### src/rtl/wash_seq_ctrl.sv
// Washing-machine program sequencer: fill, wash, drain, rinse x N, spin.
// Phase timing in whole seconds from an internal prescaler; registered outputs.
//
// Ports:
//   clk, rst             clock, asynchronous active-high reset
//   start                begin a program (accepted in IDLE or DONE)
//   pause                freeze timers and actuators while high
//   level_full/empty     drum level sensors
//   motor[1:0]           00 stop, 01 fwd, 10 rev, 11 spin
//   valve_in/valve_out   fill / drain valves
//   door_lock, busy      door locked, program running
//   compl_n              low from program end until next start
//   err                  sticky fault (fill/drain timeout)

module wash_seq_ctrl #(
   parameter int FREQ       = 40_000,
   parameter int WASH_S     = 600,
   parameter int RINSE_S    = 300,
   parameter int RINSES     = 2,
   parameter int SPIN_S     = 300,
   parameter int DIR_S      = 10,
   parameter int FILL_TO_S  = 120,
   parameter int DRAIN_TO_S = 120
) (
   input  logic       clk,
   input  logic       rst,
   input  logic       start,
   input  logic       pause,
   input  logic       level_full,
   input  logic       level_empty,
   output logic [1:0] motor,
   output logic       valve_in,
   output logic       valve_out,
   output logic       door_lock,
   output logic       busy,
   output logic       compl_n,
   output logic       err
);

   typedef enum logic [2:0] {
      S_IDLE,
      S_FILL,
      S_WASH,
      S_DRAIN,
      S_RINSE,
      S_SPIN,
      S_DONE,
      S_ERROR
   } state_t;

   localparam int PW = (FREQ > 1) ? $clog2(FREQ) : 1;

   localparam logic [PW-1:0] PRE_TC   = PW'(FREQ - 1);
   localparam logic [15:0]   WASH_TC  = 16'(WASH_S - 1);
   localparam logic [15:0]   RINSE_TC = 16'(RINSE_S - 1);
   localparam logic [15:0]   SPIN_TC  = 16'(SPIN_S - 1);
   localparam logic [15:0]   DIR_TC   = 16'(DIR_S - 1);
   localparam logic [15:0]   FILL_TC  = 16'(FILL_TO_S - 1);
   localparam logic [15:0]   DRAIN_TC = 16'(DRAIN_TO_S - 1);

   state_t          state_q, state_d;
   logic [3:0]      rinse_q, rinse_d;
   logic            phr_q, phr_d;
   logic [PW-1:0]   pre_q, pre_d;
   logic [15:0]     sec_q, sec_d;
   logic [15:0]     dcnt_q, dcnt_d;
   logic            dir_q, dir_d;
   logic [1:0]      motor_q, motor_d;
   logic            vin_q, vin_d;
   logic            vout_q, vout_d;
   logic            lock_q, lock_d;
   logic            busy_q, busy_d;
   logic            compl_n_q, compl_n_d;
   logic            err_q, err_d;

   logic running;
   logic hold;
   logic tick;
   logic entry;

   always_ff @(posedge clk or posedge rst) begin
      if (rst) begin
         state_q   <= S_IDLE;
         rinse_q   <= '0;
         phr_q     <= 1'b0;
         pre_q     <= '0;
         sec_q     <= '0;
         dcnt_q    <= '0;
         dir_q     <= 1'b0;
         motor_q   <= 2'b00;
         vin_q     <= 1'b0;
         vout_q    <= 1'b0;
         lock_q    <= 1'b0;
         busy_q    <= 1'b0;
         compl_n_q <= 1'b1;
         err_q     <= 1'b0;
      end else begin
         state_q   <= state_d;
         rinse_q   <= rinse_d;
         phr_q     <= phr_d;
         pre_q     <= pre_d;
         sec_q     <= sec_d;
         dcnt_q    <= dcnt_d;
         dir_q     <= dir_d;
         motor_q   <= motor_d;
         vin_q     <= vin_d;
         vout_q    <= vout_d;
         lock_q    <= lock_d;
         busy_q    <= busy_d;
         compl_n_q <= compl_n_d;
         err_q     <= err_d;
      end
   end

   always_comb begin
      running = state_q inside {S_FILL, S_WASH, S_DRAIN, S_RINSE, S_SPIN};
      hold    = running & pause;
      tick    = running & ~pause & (pre_q == PRE_TC);

      state_d = state_q;
      rinse_d = rinse_q;
      phr_d   = phr_q;

      unique case (state_q)
         S_IDLE, S_DONE: begin
            if (start) begin
               state_d = S_FILL;
               rinse_d = 4'(RINSES);
               phr_d   = 1'b0;
            end
         end
         S_FILL: begin
            // sensor outranks a timeout landing on the same edge
            if (!hold && level_full) begin
               if (phr_q) begin
                  state_d = S_RINSE;
                  rinse_d = rinse_q - 4'd1;
               end else begin
                  state_d = S_WASH;
               end
            end else if (tick && sec_q == FILL_TC) begin
               state_d = S_ERROR;
            end
         end
         S_WASH: begin
            if (tick && sec_q == WASH_TC) state_d = S_DRAIN;
         end
         S_DRAIN: begin
            if (!hold && level_empty) begin
               if (rinse_q != 4'd0) begin
                  state_d = S_FILL;
                  phr_d   = 1'b1;
               end else begin
                  state_d = S_SPIN;
               end
            end else if (tick && sec_q == DRAIN_TC) begin
               state_d = S_ERROR;
            end
         end
         S_RINSE: begin
            if (tick && sec_q == RINSE_TC) state_d = S_DRAIN;
         end
         S_SPIN: begin
            if (tick && sec_q == SPIN_TC) state_d = S_DONE;
         end
         S_ERROR: begin
            state_d = S_ERROR;
         end
      endcase

      entry = (state_d != state_q);

      pre_d  = pre_q;
      sec_d  = sec_q;
      dcnt_d = dcnt_q;
      dir_d  = dir_q;

      // every phase starts with fresh timers and forward rotation
      if (entry) begin
         pre_d  = '0;
         sec_d  = '0;
         dcnt_d = '0;
         dir_d  = 1'b0;
      end else if (tick) begin
         pre_d = '0;
         sec_d = sec_q + 16'd1;
         if (dcnt_q == DIR_TC) begin
            dcnt_d = '0;
            dir_d  = ~dir_q;
         end else begin
            dcnt_d = dcnt_q + 16'd1;
         end
      end else if (running && !pause) begin
         pre_d = pre_q + PW'(1);
      end
   end

   // outputs follow the next state; hold only occurs with state_d == state_q
   always_comb begin
      motor_d   = 2'b00;
      vin_d     = 1'b0;
      vout_d    = 1'b0;
      compl_n_d = 1'b1;
      err_d     = 1'b0;
      lock_d    = !(state_d inside {S_IDLE, S_DONE});
      busy_d    = state_d inside {S_FILL, S_WASH, S_DRAIN, S_RINSE, S_SPIN};

      unique case (state_d)
         S_FILL: begin
            vin_d = ~hold;
         end
         S_WASH, S_RINSE: begin
            if (!hold) motor_d = dir_d ? 2'b10 : 2'b01;
         end
         S_DRAIN: begin
            vout_d = ~hold;
         end
         S_SPIN: begin
            if (!hold) begin
               motor_d = 2'b11;
               vout_d  = 1'b1;
            end
         end
         S_DONE: begin
            compl_n_d = 1'b0;
         end
         S_ERROR: begin
            err_d = 1'b1;
         end
         S_IDLE: begin
            motor_d = 2'b00;
         end
      endcase
   end

   assign motor     = motor_q;
   assign valve_in  = vin_q;
   assign valve_out = vout_q;
   assign door_lock = lock_q;
   assign busy      = busy_q;
   assign compl_n   = compl_n_q;
   assign err       = err_q;

endmodule

### config.mk
export PLATFORM = asap7
export DESIGN_NAME = wash_seq_ctrl
export DESIGN_NICKNAME = d
export VERILOG_FILES = /design/src/rtl/wash_seq_ctrl.sv
export SDC_FILE = /design/constraint.sdc
export NUM_CORES = 1
export LEC_CHECK = 0
export BUFFER_PORTS_ARGS = -buffer_cell BUFx2_ASAP7_75t_R
export CORE_UTILIZATION = 35
export CORNER = WC
export DETAILED_ROUTE_END_ITERATION = 16
export PLACE_DENSITY = 0.61
export SLEW_MARGIN = 20
export SYNTH_ARGS = -nofsm -noshare
export SYNTH_HDL_FRONTEND = slang
export SYNTH_SLANG_ARGS = --single-unit
### constraint.sdc
# times in ps, capacitances in fF
create_clock -name clk -period 1136 [get_ports clk]
set_input_delay 56.8 -clock clk [delete_from_list [all_inputs] [get_ports clk]]
set_output_delay 56.8 -clock clk [all_outputs]
set_load 3 [all_outputs]
### asap7_excerpts/config.mk
# Excerpt of asap7/config.mk
# A value set with ?= is a default, which the design's own settings replace.
export DONT_USE_CELLS          = *x1p*_ASAP7* *xp*_ASAP7*
export DONT_USE_CELLS          += SDF* ICG*
export PLACE_DENSITY ?= 0.60
export MIN_ROUTING_LAYER       ?= M2
export MIN_CLK_ROUTING_LAYER   ?= M4
export MAX_ROUTING_LAYER       ?= M7
### asap7_excerpts/tech.lef
# Excerpt of asap7/lef/asap7_tech_1x_201209.lef
LAYER M1
  TYPE ROUTING ;
  DIRECTION VERTICAL ;
  PITCH 0.036 ;
  WIDTH 0.018 ;
END M1
LAYER M2
  TYPE ROUTING ;
  DIRECTION HORIZONTAL ;
  WIDTH 0.018 ;
  PITCH 0.045 0.036 ;
END M2
LAYER M3
  TYPE ROUTING ;
  DIRECTION VERTICAL ;
  PITCH 0.036 ;
  WIDTH 0.018 ;
END M3
LAYER M4
  TYPE ROUTING ;
  DIRECTION HORIZONTAL ;
  PITCH 0.048 ;
  WIDTH 0.024 ;
END M4
LAYER M5
  TYPE ROUTING ;
  DIRECTION VERTICAL ;
  PITCH 0.048 ;
  WIDTH 0.024 ;
END M5
LAYER M6
  TYPE ROUTING ;
  DIRECTION HORIZONTAL ;
  PITCH 0.064 ;
  WIDTH 0.032 ;
END M6
LAYER M7
  TYPE ROUTING ;
  DIRECTION VERTICAL ;
  PITCH 0.064 ;
  WIDTH 0.032 ;
  TYPE ROUTING ;
  DIRECTION VERTICAL ;
END M7
# Excerpt of asap7/lef/asap7sc7p5t_28_R_1x_220121a.lef
SITE asap7sc7p5t
  CLASS CORE ;
  SIZE 0.054 BY 0.270 ;
END asap7sc7p5t
### asap7_excerpts/setRC.tcl
# Excerpt of asap7/setRC.tcl
# Resistance in kohm and capacitance in fF, per um of wire. Final timing uses extracted values instead.
set_layer_rc -layer M2 -resistance 4.62311E-02 -capacitance 1.84542E-01
set_layer_rc -layer M3 -resistance 3.63251E-02 -capacitance 1.53955E-01
set_layer_rc -layer M4 -resistance 2.03083E-02 -capacitance 1.89434E-01
set_layer_rc -layer M5 -resistance 1.93005E-02 -capacitance 1.71593E-01
set_layer_rc -layer M6 -resistance 1.18619E-02 -capacitance 1.76146E-01
set_layer_rc -layer M7 -resistance 1.25311E-02 -capacitance 1.47030E-01
set_wire_rc -signal -resistance 3.23151E-02 -capacitance 1.73323E-01
set_wire_rc -clock -resistance 5.13971E-02 -capacitance 1.44549E-01
### asap7_excerpts/cells.lib
/* Parts of the Liberty data used for synthesis and timing (excerpt, values as in the source). It
   holds, for a selection of cell families, the type with the most instances after synthesis of the
   first run. It also covers part of the worst setup path after layout of the first run. Some of
   that path's arcs have their delay table, in full. Units and nominal conditions, the same in each
   file, are given once. Everything else is left out. */
/* asap7/lib/NLDM/asap7sc7p5t_INVBUF_RVT_SS_nldm_220122.lib.gz */
library (asap7sc7p5t_INVBUF_RVT_SS_nldm_211120) {
  delay_model : table_lookup;
  capacitive_load_unit (1,ff);
  leakage_power_unit : "1pW";
  time_unit : "1ps";
  voltage_unit : "1V";
  input_threshold_pct_fall : 50;
  input_threshold_pct_rise : 50;
  nom_temperature : 100;
  nom_voltage : 0.63;
  output_threshold_pct_fall : 50;
  output_threshold_pct_rise : 50;
  slew_lower_threshold_pct_fall : 10;
  slew_lower_threshold_pct_rise : 10;
  slew_upper_threshold_pct_fall : 90;
  slew_upper_threshold_pct_rise : 90;
  operating_conditions (PVT_0P63V_100C) {
    process : 1;
    temperature : 100;
    voltage : 0.63;
  }
  lu_table_template (delay_template_7x7_x1) {
    variable_1 : input_net_transition;
    variable_2 : total_output_net_capacitance;
  }
  cell (BUFx6f_ASAP7_75t_R) {
    area : 0.1458;
    pin (Y) {
      direction : output;
      function : "A";
      timing () {
        related_pin : "A";
        timing_sense : positive_unate;
        timing_type : combinational;
        cell_rise (delay_template_7x7_x1) {
          index_1 ("5, 10, 20, 40, 80, 160, 320");
          index_2 ("2.88, 5.76, 11.52, 23.04, 46.08, 92.16, 184.32");
          values ( \
            "20.5335, 24.3213, 31.0418, 43.7513, 68.6791, 118.332, 217.476", \
            "22.4354, 26.2877, 32.9521, 45.683, 70.6435, 120.283, 219.439", \
            "26.0903, 29.8465, 36.5101, 49.2132, 74.2049, 123.891, 223.056", \
            "32.6793, 36.4116, 43.1712, 55.8653, 80.8319, 130.511, 229.672", \
            "41.9632, 45.89, 52.7456, 65.4894, 90.5078, 140.126, 239.295", \
            "55.0518, 59.2984, 66.3618, 79.146, 104.113, 153.693, 252.871", \
            "72.2747, 77.3622, 84.9622, 97.9026, 122.668, 172.183, 271.924" \
          );
        }
      }
    }
    pin (A) {
      direction : input;
      capacitance : 1.11924;
    }
  }
  cell (INVx1_ASAP7_75t_R) {
    area : 0.04374;
    leakage_power () {
      value : 707.158;
    }
    pin (Y) {
      direction : output;
      function : "!A";
    }
    pin (A) {
      direction : input;
      capacitance : 0.578766;
    }
  }
}
/* asap7/lib/NLDM/asap7sc7p5t_SEQ_RVT_SS_nldm_220123.lib */
library (asap7sc7p5t_SEQ_RVT_SS_nldm_220123) {
  lu_table_template (delay_template_7x7) {
    variable_1 : input_net_transition;
    variable_2 : total_output_net_capacitance;
  }
  cell (DFFASRHQNx1_ASAP7_75t_R) {
    area : 0.37908;
    leakage_power () {
      value : 4004.39;
    }
    pin (QN) {
      direction : output;
      function : "IQN";
      timing () {
        related_pin : "CLK";
        timing_sense : non_unate;
        timing_type : rising_edge;
        cell_fall (delay_template_7x7) {
          index_1 ("5, 10, 20, 40, 80, 160, 320");
          index_2 ("0.72, 1.44, 2.88, 5.76, 11.52, 23.04, 46.08");
          values ( \
            "80.3453, 89.6984, 103.894, 124.444, 157.11, 215.258, 327.35", \
            "82.1774, 91.5516, 105.75, 126.286, 158.988, 217.08, 329.112", \
            "85.879, 95.2297, 109.433, 129.978, 162.66, 220.817, 332.963", \
            "92.7843, 102.134, 116.347, 136.878, 169.595, 227.733, 339.94", \
            "103.8, 113.186, 127.4, 147.952, 180.674, 238.76, 350.848", \
            "119.48, 128.851, 143.06, 163.615, 196.357, 254.443, 366.515", \
            "141.763, 151.05, 165.217, 185.76, 218.484, 276.574, 388.898" \
          );
        }
      }
    }
    pin (CLK) {
      direction : input;
      capacitance : 0.433982;
    }
    pin (D) {
      direction : input;
      capacitance : 0.527811;
    }
    pin (RESETN) {
      direction : input;
      capacitance : 0.704025;
    }
    pin (SETN) {
      direction : input;
      capacitance : 1.02641;
    }
    ff (IQN,IQNN) {
      clear : "!SETN";
      clocked_on : "CLK";
      next_state : "!D";
      preset : "!RESETN";
    }
  }
}
/* asap7/lib/NLDM/asap7sc7p5t_SIMPLE_RVT_SS_nldm_211120.lib.gz */
library (asap7sc7p5t_SIMPLE_RVT_SS_nldm_211120) {
  lu_table_template (delay_template_7x7_x1) {
    variable_1 : input_net_transition;
    variable_2 : total_output_net_capacitance;
  }
  cell (AND3x1_ASAP7_75t_R) {
    area : 0.08748;
    leakage_power () {
      value : 1507.8;
    }
    pin (Y) {
      direction : output;
      function : "(A * B * C)";
      timing () {
        related_pin : "A";
        timing_sense : positive_unate;
        timing_type : combinational;
        cell_rise (delay_template_7x7_x1) {
          index_1 ("5, 10, 20, 40, 80, 160, 320");
          index_2 ("0.72, 1.44, 2.88, 5.76, 11.52, 23.04, 46.08");
          values ( \
            "32.363, 38.2503, 48.4639, 67.4339, 104.471, 178.087, 325.214", \
            "33.5846, 39.4372, 49.68, 68.6199, 105.639, 179.299, 326.463", \
            "36.3848, 42.2546, 52.4902, 71.4648, 108.483, 182.143, 329.266", \
            "42.2451, 48.0964, 58.3239, 77.2968, 114.34, 188.013, 335.146", \
            "51.2541, 57.2655, 67.7861, 86.8712, 123.962, 197.656, 344.785", \
            "64.2065, 70.3738, 81.1003, 100.238, 137.65, 211.459, 358.514", \
            "83.2078, 89.9313, 100.73, 120.083, 157.588, 231.931, 379.383" \
          );
        }
      }
    }
    pin (A) {
      direction : input;
      capacitance : 0.548668;
    }
    pin (B) {
      direction : input;
      capacitance : 0.511133;
    }
    pin (C) {
      direction : input;
      capacitance : 0.510343;
    }
  }
  cell (NAND2x1_ASAP7_75t_R) {
    area : 0.08748;
    leakage_power () {
      value : 1019.9;
    }
    pin (Y) {
      direction : output;
      function : "(!A) + (!B)";
    }
    pin (A) {
      direction : input;
      capacitance : 0.924899;
    }
    pin (B) {
      direction : input;
      capacitance : 0.924444;
    }
  }
  cell (OR3x1_ASAP7_75t_R) {
    area : 0.08748;
    leakage_power () {
      value : 1201.74;
    }
    pin (Y) {
      direction : output;
      function : "(A) + (B) + (C)";
    }
    pin (A) {
      direction : input;
      capacitance : 0.549179;
    }
    pin (B) {
      direction : input;
      capacitance : 0.510903;
    }
    pin (C) {
      direction : input;
      capacitance : 0.511424;
    }
  }
}
The excerpt's cells in the synthesized netlist of the first run
{ "synth_cell_usage": {"columns": ["cell", "count", "area_um2"], "rows": [
  ["DFFASRHQNx1", 65, 24.640],
  ["AND3x1", 37, 3.237],
  ["INVx1", 36, 1.575],
  ["OR3x1", 28, 2.449],
  ["NAND2x1", 25, 2.187],
  ["BUFx6f", 2, 0.292],
  ["types not in the excerpt (30)", 196, 22.060],
  ["total", 389, 56.439]
]} }

Slew, load and delay along the final worst setup path of the first run
Extracted parasitics: loads include the wires, and delays are computed at the effective capacitance, not at the whole load.
{ "layout_path_start": {"kind": "reg2reg", "launch_clk_at_ps": 93.9} }
{ "layout_path_arcs": {"columns": ["cell", "pins", "edges", "wire_delay_in_ps", "input_slew_ps", "fanout", "load_fF", "arc_delay_ps"], "rows": [
  ["DFFASRHQNx1", "CLK to QN", "rise to fall", 0.0, 37.1, 14, 10.84, 163.2],
  ["NAND3x1", "B to Y", "fall to rise", 3.3, 142.5, 2, 2.54, 72.4],
  ["NAND3x1", "B to Y", "rise to fall", 0.2, 80.3, 14, 11.26, 75.5],
  ["OR5x1", "C to Y", "fall to fall", 2.9, 123.2, 15, 12.51, 157.3],
  ["OA33x2", "B2 to Y", "fall to fall", 1.9, 149.5, 1, 1.89, 88.0],
  ["NAND2x2", "A to Y", "fall to rise", 0.2, 31.5, 7, 6.47, 40.8],
  ["XNOR2x1", "B to Y", "rise to rise", 0.4, 59.1, 1, 0.60, 39.6],
  ["AND4x1", "A to Y", "rise to rise", 0.0, 40.3, 1, 1.30, 53.6],
  ["BUFx6f", "A to Y", "rise to rise", 0.2, 31.1, 49, 37.36, 52.0],
  ["AND3x1", "A to Y", "rise to rise", 29.9, 137.7, 1, 0.70, 60.4]
]} }
{ "layout_capture": {"arrival_time_ps": 935.7, "required_ps": 1199.6, "setup_slack_ps": 263.8} }

==> metrics.md, run 1 <==
| Metric | Value |
|---|---|
| NumNets Final | `471` |
| CTS resizes | `0` |
| VDD IR max | `1.454 mV` |
| CTS tree | `done` |
| Diode count | `0` |
| Register share of total power | `0.302` |
| CTS H-tree lvls | `3` |
| Synth warnings | `1` |
| Grt total ovfl | `0` |
| Die area | `216.0 um2` |
| Clock transition at path regs | `about 37 ps` |
| Largest fanout on the critical path | `49` |
| R2R depth | `9` |
| Syn Area/Cell | `0.1451 um2` |
| RSZ-0062 raised after global routing | `false` |
| Seq cells post-synth | `65` |
| Fin cells | `~560` |
| Status | `finished clean` |
| P_int | `approximately 88 uW` |
| Fin crit share | `0.7678` |
| Max-slew violations | `0` |
| Maxcap violations | `0` |
| P_sw | `75.79 uW` |
| Synthesized cell area | `between 50 and 60 um2` |
| Setup slack, reg-to-reg | `around 260 ps` |
| Vias | `3,816` |
| Die X | `14.70 um` |
| Starting Density | `0.3596` |
| IO Port Bufs | `13` |
| First-pass GRT wire length | `1635 um` |
| Num rows | `46` |
| DP HPWL | `695.9 um` |
| Sum Neg Setup Slack | `0 ps` |
| Num ports | `14` |
| Placed cell count | `roughly 550` |
| Num CTS Buffers | `9` |
| Tmin final | `872.2 ps` |
| CP required | `1200 ps` |
| CTS root buffer | `BUFx4` |
| Pin count of the biggest net entering global routing | `50` |
| Power Density | `2589 nW/um2` |
| Setup violators final | `0` |
| GP Congestion | `0.5229` |
| Share of layout cells above drive strength 1 | `0.2426` |
| Die Ht | `14.70 um` |
| Sw Share | `0.4612` |
| Final Core Density | `0.4045` |
| Core outline area | `156.9 um2` |
| Slew @ Worst Pin | `about 190 ps` |
| Worst reg2reg endpoint | `pre_q[8]` |
| Avg WL per Cell | `1.751 um` |
| Fin. Hold Viols | `0` |
| Vias in the first global route | `3,482` |
| Pre-CTS setup slack | `slightly below 300 ps` |
| Crit Path Class | `register to register` |
| CTS Hold Bufs | `0` |
| Leak pwr | `637.9 nW` |
| Clock power share | `0.222` |
| P&R area growth vs syn | `12.48%` |
| Clock Tree Buf Depth | `2` |
| HP Class | `input port to async pin` |
| Max frequency | `about 1100 MHz` |
| Most frequent cells in the layout | `DFFASRHQNx1 (65), TIEHIx1 (65), AND3x1 (37)` |
| Post-CTS setup buffers | `0` |
| Via density | `6.790` |
| Gate power share | `0.476` |
| # clock sinks | `65` |
| Mapped Cells | `389` |
| Worst-Skew Late Latency | `94 ps` |
| FF-to-FF Start | `state_q[1]` |
| Netlist cell types | `36` |
| Starting DRT DRC Count | `84` |
| Slew HR | `0.3914` |
| Drt pass-1 iters | `4` |
| Final setup margin | `263.8 ps` |
| DRT Wirelength | `984 um` |
| Number of remaining DRC errors | `0` |
| Clock skew | `approximately 6.8 ps` |
| Register area share after synthesis | `0.4366` |
| Startpoint Class | `register` |
| DRT antenna net count | `0` |
| Crit path capture type | `register` |
| Arrival time worst endpoint | `936 ps` |
| Gr usage total | `0.05921` |
power by group through the flow:
stage	combinational, mW	clock, mW	sequential [mW]
3_3_place_gp	0.0782	0	0.0504
3_5_place_dp	0.0790	0	0.0506
2_1_floorplan	0.0783	0	0.0469
4_1_cts	0.0790	0.0373	0.0496
6_report	0.0782	0.0364	0.0497
5_1_grt	0.0826	0.0393	0.0503
metal layers:
layer | up-vias | wire length (um) | track usage | part of all wire
M6 | 0 | 0 | 0 | 0
M7 | - | 0 | 0 | 0
M2 | 2198 | 395 | 0.1310 | 0.40
M1 | 1444 | - | - | -
M3 | 154 | 497 | 0.1168 | 0.51
M5 | 0 | 21 | 0.01881 | 0.021
M4 | 20 | 70 | 0.02345 | 0.071
state kept, by name, summed over array words and instances, names as in the netlist, 2 cells and up:
name     count
dcnt_q      16
motor        2
pre_q       16
rinse_q      4
sec_q       16
state_q      3
kinds of logic (layout without fill, tap and decap cells):
kind of cell	after synthesis	in the layout	share of synthesized area
compound gates	60	60	0.1193
buf+inv	50	67	0.04986
other cells	1	65	0.0007750
simple gates	191	191	0.3307
xor+xnor	22	22	0.06277
flops	65	65	0.4366
metrics by stage:
step | cell area (um2) | total power, mW | hold WS [ps]
floorplan | 59.24 | 0.1252 | 77.28
global placement | 61.88 | 0.1286 | 85.92
detailed placement | 61.88 | 0.1296 | 85.99
CTS | 63.48 | 0.1660 | 4.172
global route | 63.48 | 0.1721 | 4.669
finish | 63.48 | 0.1643 | 5.268
how the worst max path moves through the flow:
| stage | depth (start not counted) | to | start | slack (ps) |
|---|---|---|---|---|
| after floorplan | 10 | dcnt_q[1] | pre_q[0] | 463 |
| after global placement | 9 | sec_q[11] | state_q[2] | 306 |
| after detailed placement | 9 | sec_q[7] | state_q[1] | 289 |
| after CTS | 9 | pre_q[4] | state_q[1] | 281 |
| after global routing | 9 | pre_q[8] | state_q[1] | 243 |
| final | 9 | pre_q[8] | state_q[1] | 264 |
cell type report:
class	instances	area (um2)
clock inverters	6	0.5103
fillers	783	93.46
flip-flops and latches	65	24.64
clock buffers	10	1.094
tie cells	65	2.843
well taps	92	2.683
inverters	36	1.604
repair buffers	15	1.166
multi-input cells	273	28.94
critical path: stages, from the launching register on:
cell and delay (ps):
DFFASRHQNx1 163, NAND3x1 72, NAND3x1 76, OR5x1 157, OA33x2 88, NAND2x2 41, XNOR2x1 40, AND4x1 54
BUFx6f 52, AND3x1 60
Yosys cell counts:
master       count  area share
BUFx6f           2      0.0052
TIEHIx1          1     0.00077
OR4x1           13       0.024
OR2x2           17       0.026
OA21x2          12       0.022
XOR2x2          12       0.034
AO22x1           1      0.0023
DFFASRHQNx1     65        0.44
OAI21x1         16       0.033
AND2x2          14       0.022
NAND2x2          1      0.0026
AND3x1          37       0.057
BUFx3            2      0.0031
AOI211x1         1      0.0031
OAI22x1          1      0.0026
OR3x1           28       0.043
NAND3x1          6       0.017
NAND2x1         25       0.039
AO21x1          15       0.023
BUFx2            9       0.012
OA211x2          4      0.0083
BUFx4f           1      0.0021
XNOR2x1          1      0.0031
AO32x1           1      0.0021
AND4x1           8       0.014
XNOR2x2          9       0.026
OR5x1           11       0.023
INVx1           36       0.028
NOR3x1           1      0.0028
AO31x2           1      0.0041
AOI21x1          6       0.012
OA31x2           1      0.0039
AND2x4          10       0.026
OA33x2           1      0.0026
NOR2x1          14       0.022
AND5x1           6       0.012
No activity file was read; power rests on OpenSTA's default activity.
==> inputs of run 2 (changes only) <==
--- a/config.mk
+++ b/config.mk
@@ -5,11 +5,12 @@
 export SDC_FILE = /design/constraint.sdc
 export NUM_CORES = 1
 export LEC_CHECK = 0
+export ABC_AREA = 1
 export BUFFER_PORTS_ARGS = -buffer_cell BUFx2_ASAP7_75t_R
 export CORE_UTILIZATION = 35
 export CORNER = WC
 export DETAILED_ROUTE_END_ITERATION = 16
-export PLACE_DENSITY = 0.61
+export PLACE_DENSITY = 0.63
 export SLEW_MARGIN = 20
 export SYNTH_ARGS = -nofsm -noshare
 export SYNTH_HDL_FRONTEND = slang
==> constraint.sdc (replaced) <==
# times in ps, capacitances in fF
create_clock -name clk -period 801 [get_ports clk]
set_input_delay 40.05 -clock clk [delete_from_list [all_inputs] [get_ports clk]]
set_output_delay 40.05 -clock clk [all_outputs]
set_load 3 [all_outputs]
==> run 2 against run 1 <==
Effect of this change: register-to-register slack got worse by 210 ps; highest routed layer unchanged; sequential power is 36% higher; flip-flop and latch count unchanged; combinational power rose by 85%; sequential share of layout area is 6.2 points lower; wire length up 19%; synthesized cell count increased by 39%; largest power group unchanged; non-clock buffer count is 9 higher; final area grew 19%.
==> metrics.md, run 2 <==
| Metric | Value |
|---|---|
| Status | `finished clean` |
| Crit-path cells | `NAND2x1, OAI21x1, NOR2x2, NAND2x1, OAI21x1, NAND2x1, INVx1, OAI21x1, NAND2x1, NAND2x1, NOR2x2, BUFx6f, NAND3x1, NAND2x1` |
| # clock sinks | `65 (unchanged)` |
| Starting DRT DRC Count | `118 (+40%)` |
| Maxcap violations | `0 (unchanged)` |
| CTS root buffer | `BUFx4` |
| Tmin final | `744.7 ps (-127.4 ps)` |
| M2 WL | `495 um (+25%)` |
| Num ports | `14 (unchanged)` |
| Avg WL per Cell | `1.606 um (-8.3%)` |
| Final Core Density | `0.4066 (+0.002092)` |
| Wire length on M4 | `58 um (-17%)` |
| Most used routing layer | `M2` |
| Hold slack | `9.251 ps (+3.983 ps)` |
| Diode count | `0 (unchanged)` |
| CTS H-tree lvls | `3 (unchanged)` |
| Vias in the first global route | `4,180 (+20%)` |
| CP most frequent cell | `NAND2x1` |
| Crit path capture type | `register` |
| Fin. Hold Viols | `0 (unchanged)` |
| Share of layout cells above drive strength 1 | `0.1433 (-0.09924)` |
| Leak pwr | `711.3 nW (+12%)` |
| Critical path's largest stage delay | `156 ps (-7 ps)` |
| Seq cells post-synth | `65 (unchanged)` |
| Routing usage on M2 | `0.1391 (+0.008074)` |
| NumNets Final | `629 (+34%)` |
| HP Class | `input port to register` |
| Pin count of the biggest net entering global routing | `44 (-12%)` |
| M3 Track Usage GR | `0.1216 (+0.004767)` |
| Main flop type after synthesis | `DFFASRHQNx1` |
| Max-slew violations | `0 (unchanged)` |
| Slew HR | `0.3763 (-0.01508)` |
| Grt total ovfl | `0 (unchanged)` |
| Crit Path Class | `register to register` |
| Via density | `6.132 (-9.7%)` |
| M3 wire length | `596 um (+20%)` |
| Power Density | `3533 nW/um2 (+36%)` |
| RSZ-0062 raised after global routing | `false` |
| Critical path's slowest cell | `DFFASRHQNx1` |
| Startpoint Class | `register` |
| Dominant cells by area after synthesis | `DFFASRHQNx1 (37%), NAND2x1 (12%), NOR2x1 (7.6%)` |
| Async S/R FF share, synth | `1.000 (unchanged)` |
| DRT Wirelength | `1169 um (+19%)` |
| Core outline area | `185.9 um2 (+18%)` |
| First-pass GRT wire length | `1950 um (+19%)` |
| Clock skew | `7.087 ps (+0.2905 ps)` |
| Top delay family on crit path | `simple AND/OR/NAND/NOR gates` |
| Register area share after synthesis | `0.3671 (-0.06951)` |
| Sum Neg Setup Slack | `0 ps (unchanged)` |
| GP Congestion | `0.5791 (+11%)` |
| Mapped Cells | `540 (+39%)` |
| VDD IR max | `1.323 mV (-9.0%)` |
| Worst Setup SP | `state_q[1]` |
| Worst-Skew Late Latency | `95 ps (about the same)` |
| Clock transition at path regs | `39 ps (+2 ps)` |
| CP required | `890 ps (-310 ps)` |
| P&R area growth vs syn | `12.60%` |
| Leading cell type in the layout, fill and taps excluded | `INVx1` |
| Die Ht | `15.85 um (+7.8%)` |
| FF-to-FF Start | `state_q[1]` |
| Yosys top cell by area | `DFFASRHQNx1` |
| Largest fanout on the critical path | `18 (-63%)` |
| Number of remaining DRC errors | `0 (unchanged)` |
| Synth warnings | `1 (unchanged)` |
| Die area | `251.2 um2 (+16%)` |
| Post-route cell area | `75.58 um2 (+19%)` |
| DRT antenna net count | `0 (unchanged)` |
| WP buf/inv | `2 (+1)` |
| Num rows | `50 (+8.7%)` |
| Count leader, synth | `INVx1` |
| DP HPWL | `898.5 um (+29%)` |
| Clock Tree Buf Depth | `2 (unchanged)` |
| Top Registers | `dcnt_q x16, pre_q x16, sec_q x16` |
| Most frequent cells in the layout | `INVx1 (96), NAND2x1 (95), DFFASRHQNx1 (65), TIEHIx1 (65), NOR2x1 (58)` |
| Synth top area share | `0.3671 (-0.06951)` |
| GR Util M4 | `0.01447 (-0.008981)` |
| Placed instance area | `73.06 um2 (+18%)` |
| Arrival time worst endpoint | `834 ps (-102 ps)` |
| Hold_sp | `level_full` |
| Post-CTS setup buffers | `0 (unchanged)` |
| Fin crit share | `0.9297 (+0.1620)` |
| Vias | `4,464 (+17%)` |
| Starting Density | `0.3611 (+0.001473)` |
| Die X | `15.85 um (+7.8%)` |
| Drt pass-1 iters | `4 (unchanged)` |
| Netlist cell types | `30 (-17%)` |
| Syn Area/Cell | `0.1243 um2 (-14%)` |
| Max frequency | `1343 MHz (+17%)` |
| Fillers | `964 (+23%)` |
| Setup violators final | `0 (unchanged)` |
| Synthesized cell area | `67.13 um2 (+19%)` |
| CTS resizes | `0 (unchanged)` |
| Num CTS Buffers | `9 (unchanged)` |
| Post-synth top cells | `INVx1 (97), NAND2x1 (95), DFFASRHQNx1 (65)` |
| CTS tree | `done` |
| Gr usage total | `0.06018 (+0.0009698)` |
| IO Port Bufs | `13 (unchanged)` |
| Slew @ Worst Pin | `199.6 ps (+4.824 ps)` |
## run 2: cell count changes in the layout (fill, tap and decap cells not counted), moves of 15 or more
cell | before | now
AND3x1 | 37 | 52
NAND2x1 | 25 | 95
OR2x2 | 17 | 2
OR3x1 | 28 | 11
NAND3x1 | 6 | 28
INVx1 | 35 | 96
NOR2x1 | 14 | 58
## run 2: cells by family (layout without fill, tap and decap cells)
kind of cell,Yosys count,count (layout),share of synthesized area
buf+inv,114,138,0.08623
compound gates,57,57,0.09253
simple gates,292,292,0.4272
xor+xnor,11,11,0.02628
other cells,1,65,0.0006516
flops,65,65,0.3671
## run 2: worst reg2reg max path, delay by kind of cell, from the launching register on
kind | cells | stage delay [ps]
AOI/OAI and AO/OA | 3 | 115
buffers and inverters | 2 | 91
DFF | 1 | 156
and+or+nand+nor | 9 | 376
## run 2: repair_timing
action                                 CTS  global route
hold buffers                             3             0
setup endpoints to repair                0             0
endpoints found under the hold margin   45             0
## run 2: report_power, final
| group | internal, mW | switching [mW] |
|---|---|---|
| clock network | 0.0207 | 0.0338 |
| registers | 0.0587 | 0.00853 |
| logic | 0.0467 | 0.0978 |
| total | 0.126 | 0.140 |
## run 2: per-stage QoR
step / power (mW) / worst slack [ps] / instances
final: 0.2670 / 56.28 / 728
after global routing: 0.2801 / 22.77 / 728
after CTS: 0.2693 / 63.23 / 728
after detailed placement: 0.2144 / 71.16 / 709
after global placement: 0.2132 / 81.98 / 709
after floorplan: 0.1996 / 193.5 / 604
## run 2: routing by layer
metal | share of wire | up-vias
M7 | 0 | -
M6 | 0 | 0
M5 | 0.016 | 0
M4 | 0.050 | 14
M3 | 0.51 | 136
M2 | 0.42 | 2523
M1 | - | 1791
## run 2: layout make-up
type                            count  area [um2]  area share
Inverter                           98       4.330     0.05729
Clock inverter                      7       1.385     0.01833
Multi-Input combinational cell    360       36.65      0.4850
Clock buffer                        9      0.9185     0.01215
Tap cell                          100       2.916     0.03858
Tie cell                           65       2.843     0.03762
Timing Repair Buffer               24       1.895     0.02508
Sequential cell                    65       24.64      0.3260
## run 2: final timing paths
| path | slack (ps) | cells past startpoint | to |
|---|---|---|---|
| max in group asynchronous | 606 | 4 | sec_q[1] |
| setup / recovery | 56 | 14 | pre_q[6] |
| min in group asynchronous | 12 | 3 | door_lock |
| hold / removal | 9 | 4 | rinse_q[0] |
| hold reg to reg | 89 | 1 | rinse_q[2] |
| setup reg to reg | 56 | 14 | pre_q[6] |
